===== src/rtl/debug_loader_pkg.sv =====
// Shared types and helpers for the program loader / run controller.
// State encoding doubles as the debug readout value.
package debug_loader_pkg;

  typedef enum logic [1:0] {
    ST_LOAD  = 2'd0,
    ST_EXEC  = 2'd1,
    ST_DRAIN = 2'd2,
    ST_DONE  = 2'd3
  } state_t;

  localparam logic [31:0] DEF_HALT_WORD = 32'hFFFF_FFFF;

  function automatic int bytes_per_word(input int nb_data,
                                        input int nb_byte);
    return nb_data / nb_byte;
  endfunction

endpackage


===== src/rtl/step_edge_sync.sv =====
// Synchronizes the host step request and emits one pulse per rising edge.
// The pulse is valid the cycle after the second sync flop sees the edge.
module step_edge_sync (
  input  logic i_clk,
  input  logic i_rst,
  input  logic i_step,
  output logic o_pulse
);

  logic s1;
  logic s2;
  logic s3;

  always_ff @(posedge i_clk) begin
    if (!i_rst) begin
      s1 <= 1'b0;
      s2 <= 1'b0;
      s3 <= 1'b0;
    end else begin
      s1 <= i_step;
      s2 <= s1;
      s3 <= s2;
    end
  end

  assign o_pulse = s2 & ~s3;

endmodule


===== src/rtl/debug_loader.sv =====
// Loads program words from a byte stream, then runs, drains and
// freezes the MIPS core while counting its enabled cycles.
module debug_loader
  import debug_loader_pkg::*;
#(
  parameter int NB_DATA           = 32,
  parameter int NB_BYTE           = 8,
  parameter int RAM_DEPTH_PROGRAM = 32,
  parameter int NB_PADDR          = $clog2(RAM_DEPTH_PROGRAM),
  parameter logic [NB_DATA-1:0] HALT_WORD = {NB_DATA{1'b1}},
  parameter int DRAIN_CYCLES      = 4,
  parameter int NB_CYCLE          = 32
) (
  input  logic                i_clk,
  input  logic                i_rst,
  input  logic [NB_BYTE-1:0]  i_rx_data,
  input  logic                i_rx_valid,
  input  logic                i_step_mode,
  input  logic                i_step,
  input  logic                i_reload,
  input  logic [NB_DATA-1:0]  i_fetch_word,
  output logic                o_prog_we,
  output logic [NB_PADDR-1:0] o_prog_addr,
  output logic [NB_DATA-1:0]  o_prog_data,
  output logic                o_cpu_rst,
  output logic                o_cpu_enable,
  output logic [NB_CYCLE-1:0] o_cycle_count,
  output logic                o_halted,
  output logic                o_load_overflow,
  output logic [1:0]          o_state
);

  localparam int BPW      = bytes_per_word(NB_DATA, NB_BYTE);
  localparam int NB_BIDX  = $clog2(BPW + 1);
  localparam int NB_DRAIN = $clog2(DRAIN_CYCLES + 1);

  localparam logic [NB_BIDX-1:0]  BIDX_LAST  = NB_BIDX'(BPW - 1);
  localparam logic [NB_DRAIN-1:0] DRAIN_LAST = NB_DRAIN'(DRAIN_CYCLES - 1);
  localparam logic [NB_PADDR-1:0] ADDR_LAST  =
    NB_PADDR'(RAM_DEPTH_PROGRAM - 1);

  state_t              state;
  logic [NB_DATA-1:0]  word;
  logic [NB_DATA-1:0]  assembled;
  logic [NB_BIDX-1:0]  byte_idx;
  logic [NB_PADDR-1:0] addr;
  logic [NB_DRAIN-1:0] drain_cnt;
  logic                step_mode;
  logic                step_pulse;

  step_edge_sync u_step_sync (
    .i_clk   (i_clk),
    .i_rst   (i_rst),
    .i_step  (i_step),
    .o_pulse (step_pulse)
  );

  // First byte ends up in the MSB after BPW shifts.
  assign assembled = {word[NB_DATA-NB_BYTE-1:0], i_rx_data};
  assign o_state   = state;

  always_ff @(posedge i_clk) begin
    if (!i_rst) begin
      state           <= ST_LOAD;
      word            <= '0;
      byte_idx        <= '0;
      addr            <= '0;
      drain_cnt       <= '0;
      step_mode       <= 1'b0;
      o_prog_we       <= 1'b0;
      o_prog_addr     <= '0;
      o_prog_data     <= '0;
      o_cpu_rst       <= 1'b0;
      o_cpu_enable    <= 1'b0;
      o_cycle_count   <= '0;
      o_halted        <= 1'b0;
      o_load_overflow <= 1'b0;
    end else begin
      o_prog_we <= 1'b0;
      unique case (state)
        ST_LOAD: begin
          o_cpu_rst    <= 1'b0;
          o_cpu_enable <= 1'b0;
          if (i_rx_valid) begin
            word <= assembled;
            if (byte_idx == BIDX_LAST) begin
              byte_idx    <= '0;
              o_prog_we   <= 1'b1;
              o_prog_addr <= addr;
              o_prog_data <= assembled;
              if (addr != ADDR_LAST) addr <= addr + 1'b1;
              if (assembled == HALT_WORD) begin
                state     <= ST_EXEC;
                step_mode <= i_step_mode;
              end else if (addr == ADDR_LAST) begin
                state           <= ST_EXEC;
                step_mode       <= i_step_mode;
                o_load_overflow <= 1'b1;
              end
            end else begin
              byte_idx <= byte_idx + 1'b1;
            end
          end
        end
        ST_EXEC, ST_DRAIN: begin
          o_cpu_rst    <= 1'b1;
          o_cpu_enable <= step_mode ? step_pulse : 1'b1;
          if (o_cpu_enable) begin
            if (o_cycle_count != '1)
              o_cycle_count <= o_cycle_count + 1'b1;
            if (state == ST_EXEC) begin
              if (i_fetch_word == HALT_WORD) state <= ST_DRAIN;
            end else if (drain_cnt == DRAIN_LAST) begin
              state        <= ST_DONE;
              o_halted     <= 1'b1;
              o_cpu_enable <= 1'b0;
            end else begin
              drain_cnt <= drain_cnt + 1'b1;
            end
          end
        end
        ST_DONE: begin
          o_cpu_enable <= 1'b0;
          o_halted     <= 1'b1;
          if (i_reload) begin
            state           <= ST_LOAD;
            word            <= '0;
            byte_idx        <= '0;
            addr            <= '0;
            drain_cnt       <= '0;
            o_cycle_count   <= '0;
            o_halted        <= 1'b0;
            o_load_overflow <= 1'b0;
            o_cpu_rst       <= 1'b0;
          end
        end
        default: state <= ST_LOAD;
      endcase
    end
  end

endmodule

===== config.mk =====
export PLATFORM = ihp-sg13g2
export DESIGN_NAME = debug_loader
export DESIGN_NICKNAME = d
export VERILOG_FILES = /design/src/rtl/debug_loader_pkg.sv /design/src/rtl/step_edge_sync.sv /design/src/rtl/debug_loader.sv
export SDC_FILE = /design/constraint.sdc
export NUM_CORES = 1
export LEC_CHECK = 0
export ABC_CLOCK_PERIOD_IN_PS = 1500
export BUFFER_PORTS_ARGS = -buffer_cell sg13g2_buf_2
export CAP_MARGIN = 25
export CORE_AREA = 18 18 182 185
export DETAILED_ROUTE_END_ITERATION = 6
export DIE_AREA = 0 0 200 203
export PLACE_DENSITY = 0.68
export SETUP_SLACK_MARGIN = 0.4
export SKIP_LAST_GASP = 1
export SYNTH_ARGS = -nofsm -noshare
export SYNTH_HDL_FRONTEND = slang
export SYNTH_SLANG_ARGS = --single-unit

===== constraint.sdc =====
create_clock -name i_clk -period 1.5 [get_ports i_clk]
set_input_delay 0.075 -clock i_clk [delete_from_list [all_inputs] [get_ports i_clk]]
set_output_delay 0.075 -clock i_clk [all_outputs]
set_load 0.02 [all_outputs]

After elaboration in Yosys (flattened, before gate mapping)

Index checks and enable logic that the tools add are counted.

Register bits after elaboration: 115
Output and inout port bits: 76

Add/subtract/negate cells: 4
Equal/unequal tests: 24
Muxes and demuxes: 49
Bitwise gates (word level): 2
Reduce and logical (&&, ||, !) cells: 16

Operator list:

| kind                  | count |
|---|---|
| $mux 32               | 3 |
| $eq 32x32->1 const B  | 2 |
| $pmux 32 s2           | 1 |
| $pmux 24 s2           | 1 |
| $add 32x1->32 const B | 1 |
| $ne 32x32->1 const B  | 1 |
| $mux 24               | 1 |
| $ne 2x2->1 const B    | 11 |
| $mux 5                | 4 |
| $mux 2                | 9 |
| $mux 3                | 6 |
| $mux 1                | 16 |
| $pmux 3 s2            | 2 |
| $reduce_and 4->1      | 3 |
| $pmux 5 s2            | 1 |
| $reduce_and 5->1      | 2 |
| $ne 3x3->1 const B    | 3 |
| $reduce_and 3->1      | 3 |
| $reduce_and 7->1      | 1 |
| $add 3x1->3 const B   | 2 |
| $eq 3x2->1 const B    | 2 |
| $pmux 1 s2            | 3 |
| $pmux 2 s3            | 1 |
| $reduce_and 6->1      | 1 |
| other kinds (11)      | 15 |

Logic depth before layout (Yosys ltp)

Gate-level depths: netlist of the first run.

Word-level depth: 7
Depth in mapped cells: 9
Gate-level depth less buffers: 5

By module

Synthesis of the first run repeated with hierarchy kept, for this count alone.

Cells, all modules: 612
Area total of the unflattened synthesis: 10627.6 um^2

By module, submodules not included:

| module         | times used | cells an instance | area each (um^2) | sequential area each (um^2) |
|---|---|---|---|---|
| debug_loader   | 1          | 604               | 10433.5          | 5486.7 |
| step_edge_sync | 1          | 8                 | 194.1            | 147.0 |

Worst setup path after synthesis of the first run

Ideal clock, no wire load.

Path kind: flip-flop to flip-flop
Start: register o_cycle_count[0]
End: register o_cycle_count[10]
Arrival: 1.324 ns
Required time: 1.362 ns
Slack: 0.038 ns
Cell stages (with the launch flop): 9
Cells stage by stage: dfrbpq_1 -> buf_8 -> nand3_1 -> buf_2 -> nor4_2 -> nand4_1 -> and2_1 -> buf_4 -> a221oi_1

Cells in the longest elaborated chain, start to end: 4

RTL lines:

| element                  | RTL line            | source |
|---|---|---|
| start: declaration       | debug_loader.sv:27  | `output logic [NB_CYCLE-1:0] o_cycle_count,` |
| start signal: assignment | debug_loader.sv:110 | `o_cycle_count <= o_cycle_count + 1'b1;` |
| $add 32x1->32            | debug_loader.sv:110 |  |
| $mux 32                  | debug_loader.sv:109 | `if (o_cycle_count != '1)` |
| $mux 32                  | debug_loader.sv:108 | `if (o_cpu_enable) begin` |
| $pmux 32 s2              | debug_loader.sv:80  | `unique case (state)` |

Several ways; a longest one is shown, not always the timed one. The select of a mux whose other input is x is not followed.
A chain may end at the register's enable or synchronous reset.

Worst setup path in the final report of the first run

Start: register o_cycle_count[6]
End: register o_cycle_count[18]

Same word-level chain as after synthesis.

==> results_dict.tcl, run 1 <==
set metrics [dict create \
    status "complete, but fails checks" \
    violations "max-fanout violations" \
    dp_cells 920 \
    cp.arrival_ns 1.51 \
    wl_metal3_um 11400 \
    cp_max_fo 7 \
    route.detailed.drc 0 \
    finalCritPeriodShare 0.852 \
    power.density_nw_per_um2 535 \
    p_int_mw 7.54 \
    place_area_um2 12800 \
    hold_violations 0 \
    crit_path_start "o_cycle_count[6]$_SDFFE_PN0P_" \
    root_buffer "buf_8" \
    clk_pin_slew_worst_paths_ns 0.02 \
    crit_required_ns 1.73 \
    fmax_mhz 782 \
    rr_startpoint "o_cycle_count[6]$_SDFFE_PN0P_" \
    rsz0062_at_grt "yes" \
    path_delay_family "simple AND/OR/NAND/NOR gates" \
    r2r_setup_slack_ns 0.22 \
    power_frac_seq 0.471 \
    fin_worst_skew_ns 0.0171 \
    yosysWarnings 1 \
    clock_latency_ns 0.38 \
    ir_worst_vdd_v 0.00890 \
    row_count 43 \
    switchingPower_mw 1.43 \
    dr_total_vias 5894 \
    comb_power_share 0.032 \
    path_common_cell "buf_4" \
    wl_um 25900 \
    crit_buf_inv 4 \
    swShare 0.160 \
    report.final.slew_viol_count 0 \
    cts_buffers 49 \
    power_mw 8.97 \
    gp_congestion 0.488 \
    antenna_left 0 \
    clock_sinks 115 \
    fin_tns_setup_ns 0 \
    path_cells "nand3_1, nor4_2, buf_4, buf_1, buf_8, buf_4, and2_1, nand4_1, o21ai_1" \
    grt_pass1_wl_um 38200 \
    maxSlewHeadroom 0.866 \
    track_usage 0.0794 \
    finalSetupViolCount 0 \
    maxCapViolations 0 \
    critPathSlowestCell "dfrbpq_1" \
    fin_nets 1105 \
    final_cell_area_um2 16700 \
    dieWidth_um 200 \
    initial_core_util 0.396 \
    synth_area_um2 10500 \
    drt_iter0_drc 362 \
    crit_path_start_kind "register" \
    antenna_found_initial 0 \
    synth-seq-cells 115 \
    globalRouteOverflowTotal 0 \
    p_leak_nw 761 \
    clkPwrFrac 0.498 \
    area_delta_synth_final_pct 59.1 \
    worstHoldStart "i_fetch_word[2]" \
    portBuffers 121 \
    critPathKind "register to register" \
    tightest_slew_ns 0.336 \
    critPathMaxStageDelay_ns 0.20 \
    wl_per_cell_um 24.2 \
    hpwl_um 17500 \
    synth_area_per_cell_um2 16.2 \
    diodes 0 \
    via_per_inst 5.50 \
    fin_cells 1072 \
    netlist_instances 648 \
    hp-class "input port to register" \
    grt_pass1_vias 5870 \
    wl_metal2_um 13900 \
    drv_fanout 1 \
    ys_seq_area_frac 0.535 \
    drive_gt1_frac 0.345 \
    h-tree-depth 5 \
    cts_buffer_depth 3 \
    cts_tree "built" \
    core_area_um2 26600 \
    ys_types 31 \
    die-area_um2 40600 \
    grt_max_degree 17 \
    io_pins 122 \
    end_kind "register" \
    dr_wl_metal4_um 630 \
    nWellTaps 0 \
    final.min_clock_period_ns 1.28 \
    first_pass_iters 4 \
    fp.dieH_um 203 \
]
final timing paths:
| check | endpoint | depth (start not counted) |
|---|---|---|
| max reg2reg | o_cycle_count[18]$_SDFFE_PN0P_ | 9 |
| min | o_state[1]$_SDFFE_PN0P_ | 5 |
| min reg2reg | u_step_sync.s2$_SDFF_PN0_ | 1 |
| max | o_cycle_count[18]$_SDFFE_PN0P_ | 9 |
stage by stage:
stage,hold slack [ns],setup WS [ns],utilization
after floorplan,0.166,0.166,-
after global placement,0.234,0.0800,0.479
final,0.0213,0.222,0.630
after CTS,0.00359,0.232,0.570
after global routing,0.0263,0.132,0.630
after detailed placement,0.234,0.0491,0.479
registers in the layout, summed over array words and instances, names as in the netlist, 2 cells and up:
name	flops
drain_cnt	3
o_state	2
word	24
byte_idx	3
o_cycle_count	32
o_prog_data	32
addr	5
o_prog_addr	5
kinds of logic after synthesis:
| kind of cell | Yosys count | synth area share |
|---|---|---|
| buffers and inverters | 72 | 0.0495 |
| DFF | 115 | 0.535 |
| AOI/OAI and AO/OA | 153 | 0.142 |
| muxes | 5 | 0.00862 |
| xor gates and xnor gates | 3 | 0.00414 |
| and+or+nand+nor | 299 | 0.260 |
| other | 1 | 0.000689 |
metal layers:
| layer | vias up | share of wire | GRT usage |
|---|---|---|---|
| Metal4 | 0 | 0.024 | 0.000745 |
| Metal3 | 142 | 0.44 | 0.131 |
| Metal1 | 3111 | - | - |
| Metal5 | - | 0 | 0 |
| Metal2 | 2641 | 0.54 | 0.191 |
power by group through the flow:
stage | sequential (mW) | clock, mW | combinational [mW]
final | 4.22 | 4.46 | 0.283
after global routing | 4.22 | 4.69 | 0.309
after CTS | 4.22 | 4.50 | 0.208
after detailed placement | 4.24 | 0 | 0.179
after global placement | 4.24 | 0 | 0.178
after floorplan | 4.24 | 0 | 0.102
cell type report:
class                           instances  area (um^2)
Tie cell                              115          835
Multi-Input combinational cell        460         4810
Clock inverter                         13         70.8
Timing Repair Buffer                  297         3700
Inverter                               21          114
Clock buffer                           51         1520
Fill cell                            1323         9860
Sequential cell                       115         5710
synthesized netlist by cell type:
cell	number	share of area
o21ai_1	41	0.035
inv_1	21	0.011
nor2_1	44	0.030
a21o_1	3	0.0036
buf_8	1	0.0022
and3_1	6	0.0072
or3_1	12	0.014
and2_1	27	0.023
dfrbpq_1	115	0.54
nand4_1	38	0.039
nor4_1	8	0.0083
buf_1	45	0.031
nor4_2	2	0.0041
nor3_1	20	0.017
mux2_1	5	0.0086
buf_4	2	0.0028
nand3b_1	2	0.0024
xnor2_1	2	0.0028
tiehi	1	0.00069
and4_1	6	0.0083
xor2_1	1	0.0014
a21oi_1	75	0.065
or2_1	2	0.0017
nor2b_1	3	0.0026
nand3_1	15	0.013
a22oi_1	25	0.026
nand2b_1	42	0.036
nand2_1	69	0.048
buf_2	3	0.0026
a221oi_1	9	0.012
or4_1	3	0.0041
timing repair:
action,4_1_cts,5_1_grt
setup buffers,34,42
pin swaps,35,94
endpoints found under the setup margin,108,104
resized for setup,89,158
hold buffers,12,0
hold endpoints to repair,22,0
worst reg2reg max path: stages, from the launching register on:
cell and delay [ns]:
dfrbpq_1 0.20, nand3_1 0.10, nor4_2 0.16, buf_4 0.14, buf_1 0.09, buf_8 0.08, buf_4 0.10, and2_1 0.10
nand4_1 0.12, o21ai_1 0.06
cells in the final DEF, fill, tap and decap left out, drive strengths merged:
cell type / instances
a21o: 3
a21oi: 75
a221oi: 9
a22oi: 25
and2: 27
and3: 6
and4: 6
buf: 336
dfrbpq: 115
dlygate4sd3: 12
inv: 34
mux2: 5
nand2: 69
nand2b: 42
nand3: 15
nand3b: 2
nand4: 38
nor2: 44
nor2b: 3
nor3: 20
nor4: 10
o21ai: 41
or2: 2
or3: 12
or4: 3
tiehi: 115
xnor2: 2
xor2: 1
Note: power is estimated with default switching activity, not from simulation.
==> run 2: changes to the inputs <==
--- a/config.mk
+++ b/config.mk
@@ -12,6 +12,7 @@
 export DETAILED_ROUTE_END_ITERATION = 6
 export DIE_AREA = 0 0 200 203
 export PLACE_DENSITY = 0.68
+export RECOVER_POWER = 50
 export SETUP_SLACK_MARGIN = 0.4
 export SKIP_LAST_GASP = 1
 export SYNTH_ARGS = -nofsm -noshare
==> run 2 against run 1 <==
Against the previous run:
- the flow still finishes with violations (max-fanout violations)
- core utilization down 0.81 points
- first-iteration DRC count down 15%
- clock skew up 0.00084 ns
- final area down 1.3%
- global-route usage unchanged
- routed wire length down 0.23%
- count of clock-buffer cells in the layout unchanged
- via count up 0.64%
- sequential power about the same
- non-clock buffer count unchanged
- cell count unchanged
- critical path type unchanged
- critical endpoint is now o_prog_data[0]$_SDFFE_PN0P_
- largest cell class unchanged
==> results_dict.tcl, run 2 (same netlist as run 1, synthesis figures left out) <==
set metrics [dict create \
    fill_cells 1352 \
    h-tree-depth 5 \
    track_usage 0.0794 \
    power.density_nw_per_um2 542 \
    drt_iter0_drc 308 \
    cp.arrival_ns 1.59 \
    drive_gt1_frac 0.268 \
    diodes 0 \
    crit_required_ns 1.74 \
    crit_path_start_kind "register" \
    core_area_um2 26600 \
    fin_cells 1072 \
    io_pins 122 \
    finalSetupViolCount 0 \
    dr_total_vias 5932 \
    grt_pass1_wl_um 38200 \
    grt_pass1_vias 5870 \
    end_kind "register" \
    hold_violations 0 \
    drv_fanout 1 \
    gp_congestion 0.488 \
    cts_buffer_depth 3 \
    wl_um 25800 \
    critPathKind "register to register" \
    hp-class "input port to register" \
    maxSlewHeadroom 0.877 \
    report.final.slew_viol_count 0 \
    globalRouteOverflowTotal 0 \
    finalCritPeriodShare 0.897 \
    cts_tree "built" \
    die-area_um2 40600 \
    hpwl_um 17500 \
    largestRegisters "o_cycle_count: 32 flops, o_prog_data: 32 flops, word: 24 flops" \
    tightest_slew_ns 0.309 \
    fmax_mhz 743 \
    rsz0062_at_grt "yes" \
    fin_tns_setup_ns 0 \
    final.min_clock_period_ns 1.35 \
    portBuffers 121 \
    clock_latency_ns 0.38 \
    grt_max_degree 17 \
    route.detailed.drc 0 \
    clk_pin_slew_worst_paths_ns 0.02 \
    initial_core_util 0.396 \
    clock_sinks 115 \
    wl_per_cell_um 24.1 \
    ir_worst_vdd_v 0.00891 \
    via_per_inst 5.53 \
    fp.dieH_um 203 \
    p_leak_nw 762 \
    layout_common_cells "buf_1, tiehi, dfrbpq_1" \
    place_area_um2 12800 \
    area_delta_synth_final_pct 57.0 \
    dieWidth_um 200 \
    fin_worst_skew_ns 0.0179 \
    dp_cells 920 \
    row_count 43 \
    layout_commonest_cell "buf_1" \
    fin_nets 1105 \
    final_cell_area_um2 16500 \
    root_buffer "buf_8" \
    nWellTaps 0 \
    cp_max_fo 6 \
    maxCapViolations 0 \
    utilization 0.621 \
    cts_buffers 49 \
    violations "max-fanout violations" \
    power_mw 8.96 \
    antenna_found_initial 0 \
    first_pass_iters 5 \
    antenna_left 0 \
    status "complete, but fails checks" \
]
## run 2: worst max-delay path, stage by stage, from the launching register on
cell and delay [ns]:
dfrbpq_1 0.23, buf_1 0.11, buf_8 0.08, buf_16 0.07
nor4_1 0.12, buf_4 0.17, buf_16 0.08, buf_16 0.07
buf_1 0.08, buf_1 0.09, nand2_2 0.05, a21oi_1 0.06
## run 2: worst paths after layout
path | start | to | slack [ns] | cells past startpoint
min reg2reg | byte_idx[2]$_SDFFE_PN0P_ | byte_idx[2]$_SDFFE_PN0P_ | 0.27 | 2
min | i_fetch_word[2] | o_state[1]$_SDFFE_PN0P_ | 0.009 | 5
max | o_state[0]$_SDFFE_PN0P_ | o_prog_data[0]$_SDFFE_PN0P_ | 0.15 | 11
max reg2reg | o_state[0]$_SDFFE_PN0P_ | o_prog_data[0]$_SDFFE_PN0P_ | 0.15 | 11
## run 2: where the power goes
group / total, mW / internal (mW) / switching [mW]
Combinational: 0.276 / 0.131 / 0.145
Clock: 4.47 / 3.20 / 1.27
Sequential: 4.22 / 4.20 / 0.0190
## run 2: area by class of cell
class / instances / area, um^2 / area share
Sequential cell: 115 / 5700 / 0.345
Timing Repair Buffer: 297 / 3500 / 0.212
Clock inverter: 13 / 70.8 / 0.00428
Tie cell: 115 / 835 / 0.0505
Inverter: 21 / 114 / 0.00691
Multi-Input combinational cell: 460 / 4790 / 0.290
Clock buffer: 51 / 1520 / 0.0919
## run 2: metrics by stage
step           setup WS, ns  hold WS [ns]
3_3_place_gp         0.0800         0.234
2_1_floorplan         0.166         0.166
3_5_place_dp         0.0491         0.234
4_1_cts               0.232       0.00359
5_1_grt              0.0808        0.0263
6_report              0.155       0.00925
## run 2: timing repair
| item | CTS | global route |
|---|---|---|
| hold endpoints to repair | 22 | 0 |
| gates resized for setup | 89 | 158 |
| setup buffers | 34 | 42 |
| pin swaps | 35 | 94 |
| endpoints found under the setup margin | 108 | 104 |
| hold buffers | 12 | 0 |
| gates cloned | 0 | 0 |
## run 2: metal layers
metal | up-vias | routed length, um | GRT usage
Metal5 | - | 0 | 0
Metal4 | 0 | 682 | 0.000745
Metal3 | 152 | 11400 | 0.131
Metal2 | 2662 | 13800 | 0.191
Metal1 | 3118 | - | -
==> run 3: changes to the inputs <==
--- a/config.mk
+++ b/config.mk
@@ -5,12 +5,13 @@
 export SDC_FILE = /design/constraint.sdc
 export NUM_CORES = 1
 export LEC_CHECK = 0
+export ABC_AREA = 1
 export ABC_CLOCK_PERIOD_IN_PS = 1500
 export BUFFER_PORTS_ARGS = -buffer_cell sg13g2_buf_2
 export CAP_MARGIN = 25
-export CORE_AREA = 18 18 182 185
+export CORE_AREA = 18 18 180 183
 export DETAILED_ROUTE_END_ITERATION = 6
-export DIE_AREA = 0 0 200 203
+export DIE_AREA = 0 0 198 201
 export PLACE_DENSITY = 0.68
 export RECOVER_POWER = 50
 export SETUP_SLACK_MARGIN = 0.4
==> run 3 against run 2 <==
Against the previous run:
- the flow finishes with violations (max-fanout violations, negative setup slack)
- clock power hardly changed
- flip-flop and latch count stayed put
- via count is 1.8% lower
- maximum frequency is 42% lower
- count of clock-buffer cells in the layout is 1 lower
- core utilization is 0.11 points lower
- cell count is 6.2% higher
- area after synthesis is 2.0% lower
- register-to-register slack worse by 0.99 ns
- first-iteration DRC count is 1.6% lower
- final area is 1.4% lower
- largest cell class unchanged
- largest power group unchanged
- highest routed layer unchanged
==> results_dict.tcl, run 3 <==
set metrics [dict create \
    diodes 0 \
    globalRouteOverflowTotal 0 \
    wl_per_cell_um 21.4 \
    critPathKind "register to register" \
    path_common_cell "buf_1" \
    hpwl_um 16800 \
    crit_required_ns 1.74 \
    finalSetupViolCount 32 \
    initial_core_util 0.393 \
    via_per_inst 5.12 \
    synth.most_common_cell "dfrbpq_1" \
    utilization 0.620 \
    clock_latency_ns 0.37 \
    antenna_found_initial 0 \
    swShare 0.165 \
    critPathSlowestCell "dfrbpq_2" \
    fin_nets 1172 \
    end_kind "register" \
    fp.dieH_um 201 \
    hold_violations 0 \
    grt_pass1_vias 5673 \
    wl_metal3_um 9630 \
    dp_cells 971 \
    dieWidth_um 198 \
    route.detailed.drc 0 \
    hp-class "input port to register" \
    cp.arrival_ns 2.58 \
    fmax_mhz 428 \
    ys_types 27 \
    drt_iter0_drc 303 \
    first_pass_iters 4 \
    netlist_instances 663 \
    tightest_slew_ns 0.258 \
    synth_area_per_cell_um2 15.6 \
    gp_congestion 0.540 \
    drv_fanout 1 \
    portBuffers 121 \
    maxSlewHeadroom 0.897 \
    die-area_um2 39800 \
    drive_gt1_frac 0.279 \
    ir_worst_vdd_v 0.00660 \
    violations "max-fanout violations, negative setup slack" \
    comb_power_share 0.034 \
    area_delta_synth_final_pct 58.0 \
    synth-seq-cells 115 \
    grt_max_degree 17 \
    synth.top_cells.by_area "dfrbpq_1, a21oi_1, nand2_1" \
    wl_metal2_um 13900 \
    cts_buffer_depth 3 \
    yosysWarnings 1 \
    dr_wl_metal4_um 807 \
    power.density_nw_per_um2 555 \
    antenna_left 0 \
    cp_max_fo 3 \
    nWellTaps 0 \
    core_area_um2 26300 \
    maxCapViolations 0 \
    synth-main-ff-cell "dfrbpq_1" \
    rsz0062_at_grt "yes" \
    layout_commonest_cell "buf_1" \
    clock_sinks 115 \
    h-tree-depth 5 \
    wl_um 24300 \
    p_int_mw 7.55 \
    synth_area_um2 10300 \
    switchingPower_mw 1.49 \
    root_buffer "buf_8" \
    power_frac_seq 0.469 \
    row_count 43 \
    ys_seq_area_frac 0.546 \
    synth_top_area_share 0.546 \
    grt_pass1_wl_um 35800 \
    p_leak_nw 751 \
    crit_path_start_kind "register" \
    synth_top_cells_by_count "dfrbpq_1, inv_1, a21oi_1, nand2_1, nor2_1" \
    fin_cells 1138 \
    dr_total_vias 5827 \
    clk_pin_slew_worst_paths_ns 0.03 \
    worst_slack_ns -0.838 \
    clkPwrFrac 0.497 \
    cts_tree "built" \
    report.final.slew_viol_count 0 \
    io_pins 122 \
    critPathMaxStageDelay_ns 0.18 \
    fin_worst_skew_ns 0.00508 \
    status "complete, but fails checks" \
    final.min_clock_period_ns 2.34 \
    largestRegisters "o_cycle_count: 32 flops, o_prog_data: 32 flops, word: 24 flops" \
    synth_largest_area_cell "dfrbpq_1" \
    cts_buffers 49 \
    layout_common_cells "buf_1, tiehi, inv_1" \
    finalCritPeriodShare 1.56 \
    track_usage 0.0780 \
]
## run 3: changes by cell type after synthesis, moves of 9 or more
cell and delta:
inv_1 +75, and2_1 -21, nand4_1 -20, buf_1 -19, nor2_1 +17, nand2_2 +12, nand2b_1 -12, or3_1 -12
a21oi_2 +10, nand3_1 +9
## run 3: worst paths after layout
check	start	depth (start not counted)	end	slack [ns]
setup / recovery	o_cycle_count[1]$_SDFFE_PN0P_	30	o_cycle_count[2]$_SDFFE_PN0P_	-0.84
hold / removal	i_fetch_word[30]	9	o_state[0]$_SDFFE_PN0P_	0.21
setup reg to reg	o_cycle_count[1]$_SDFFE_PN0P_	30	o_cycle_count[2]$_SDFFE_PN0P_	-0.84
hold reg to reg	u_step_sync.s1$_SDFF_PN0_	2	u_step_sync.s2$_SDFF_PN0_	0.25
## run 3: kinds of logic (layout without fill, tap and decap cells)
family	Yosys count	after routing	share of synthesized area
compound gates	163	163	0.155
other cells	1	115	0.000703
flops	115	115	0.546
simple gates	255	255	0.213
buf+inv	129	490	0.0853
## run 3: power by group through the flow
stage	Combinational (mW)	Clock, mW	Sequential, mW
3_5_place_dp	0.217	0	4.27
4_1_cts	0.253	4.53	4.24
2_1_floorplan	0.112	0	4.27
6_report	0.312	4.49	4.24
5_1_grt	0.340	4.72	4.24
3_3_place_gp	0.214	0	4.27
## run 3: cell type report
| class | count | area [um^2] |
|---|---|---|
| clock buffers | 50 | 1510 |
| clock inverters | 13 | 70.8 |
| fillers | 1358 | 9980 |
| inverters | 96 | 564 |
| multi-input cells | 418 | 4120 |
| flip-flops and latches | 115 | 5670 |
| tie cells | 115 | 835 |
| repair buffers | 331 | 3540 |
## run 3: stage by stage
stage / setup TNS (ns) / area, um^2 / total power [mW] / setup slack [ns] / hold slack, ns
floorplan: -25.26 / 11300 / 4.38 / -0.842 / 0.158
global placement: -18.46 / 12800 / 4.48 / -0.595 / 0.235
detailed placement: -20.72 / 12800 / 4.48 / -0.670 / 0.235
CTS: -19.59 / 15100 / 9.02 / -0.636 / 0.185
global route: -28.01 / 16300 / 9.30 / -1.02 / 0.210
finish: -21.52 / 16300 / 9.04 / -0.838 / 0.208
## run 3: repair_timing
action                                  in CTS  in global routing
hold buffers                                13                  0
setup buffers                               40                 51
pin swaps                                   20                 42
endpoints found under the setup margin      97                100
endpoints found under the hold margin       27                  0
gates resized for setup                     72                120
## run 3: worst max-delay path, delay by kind of cell (launching register included)
family / cells / cell delay [ns]
AND/OR/NAND/NOR: 4 / 0.24
buffers and inverters: 25 / 1.71
flip-flops: 1 / 0.18
AO/OA/AOI/OAI: 1 / 0.07
## run 3: metal layers
metal   track usage  share of wire
Metal4     0.000113          0.033
Metal3        0.116           0.40
Metal2        0.207           0.57
Metal5            0              0
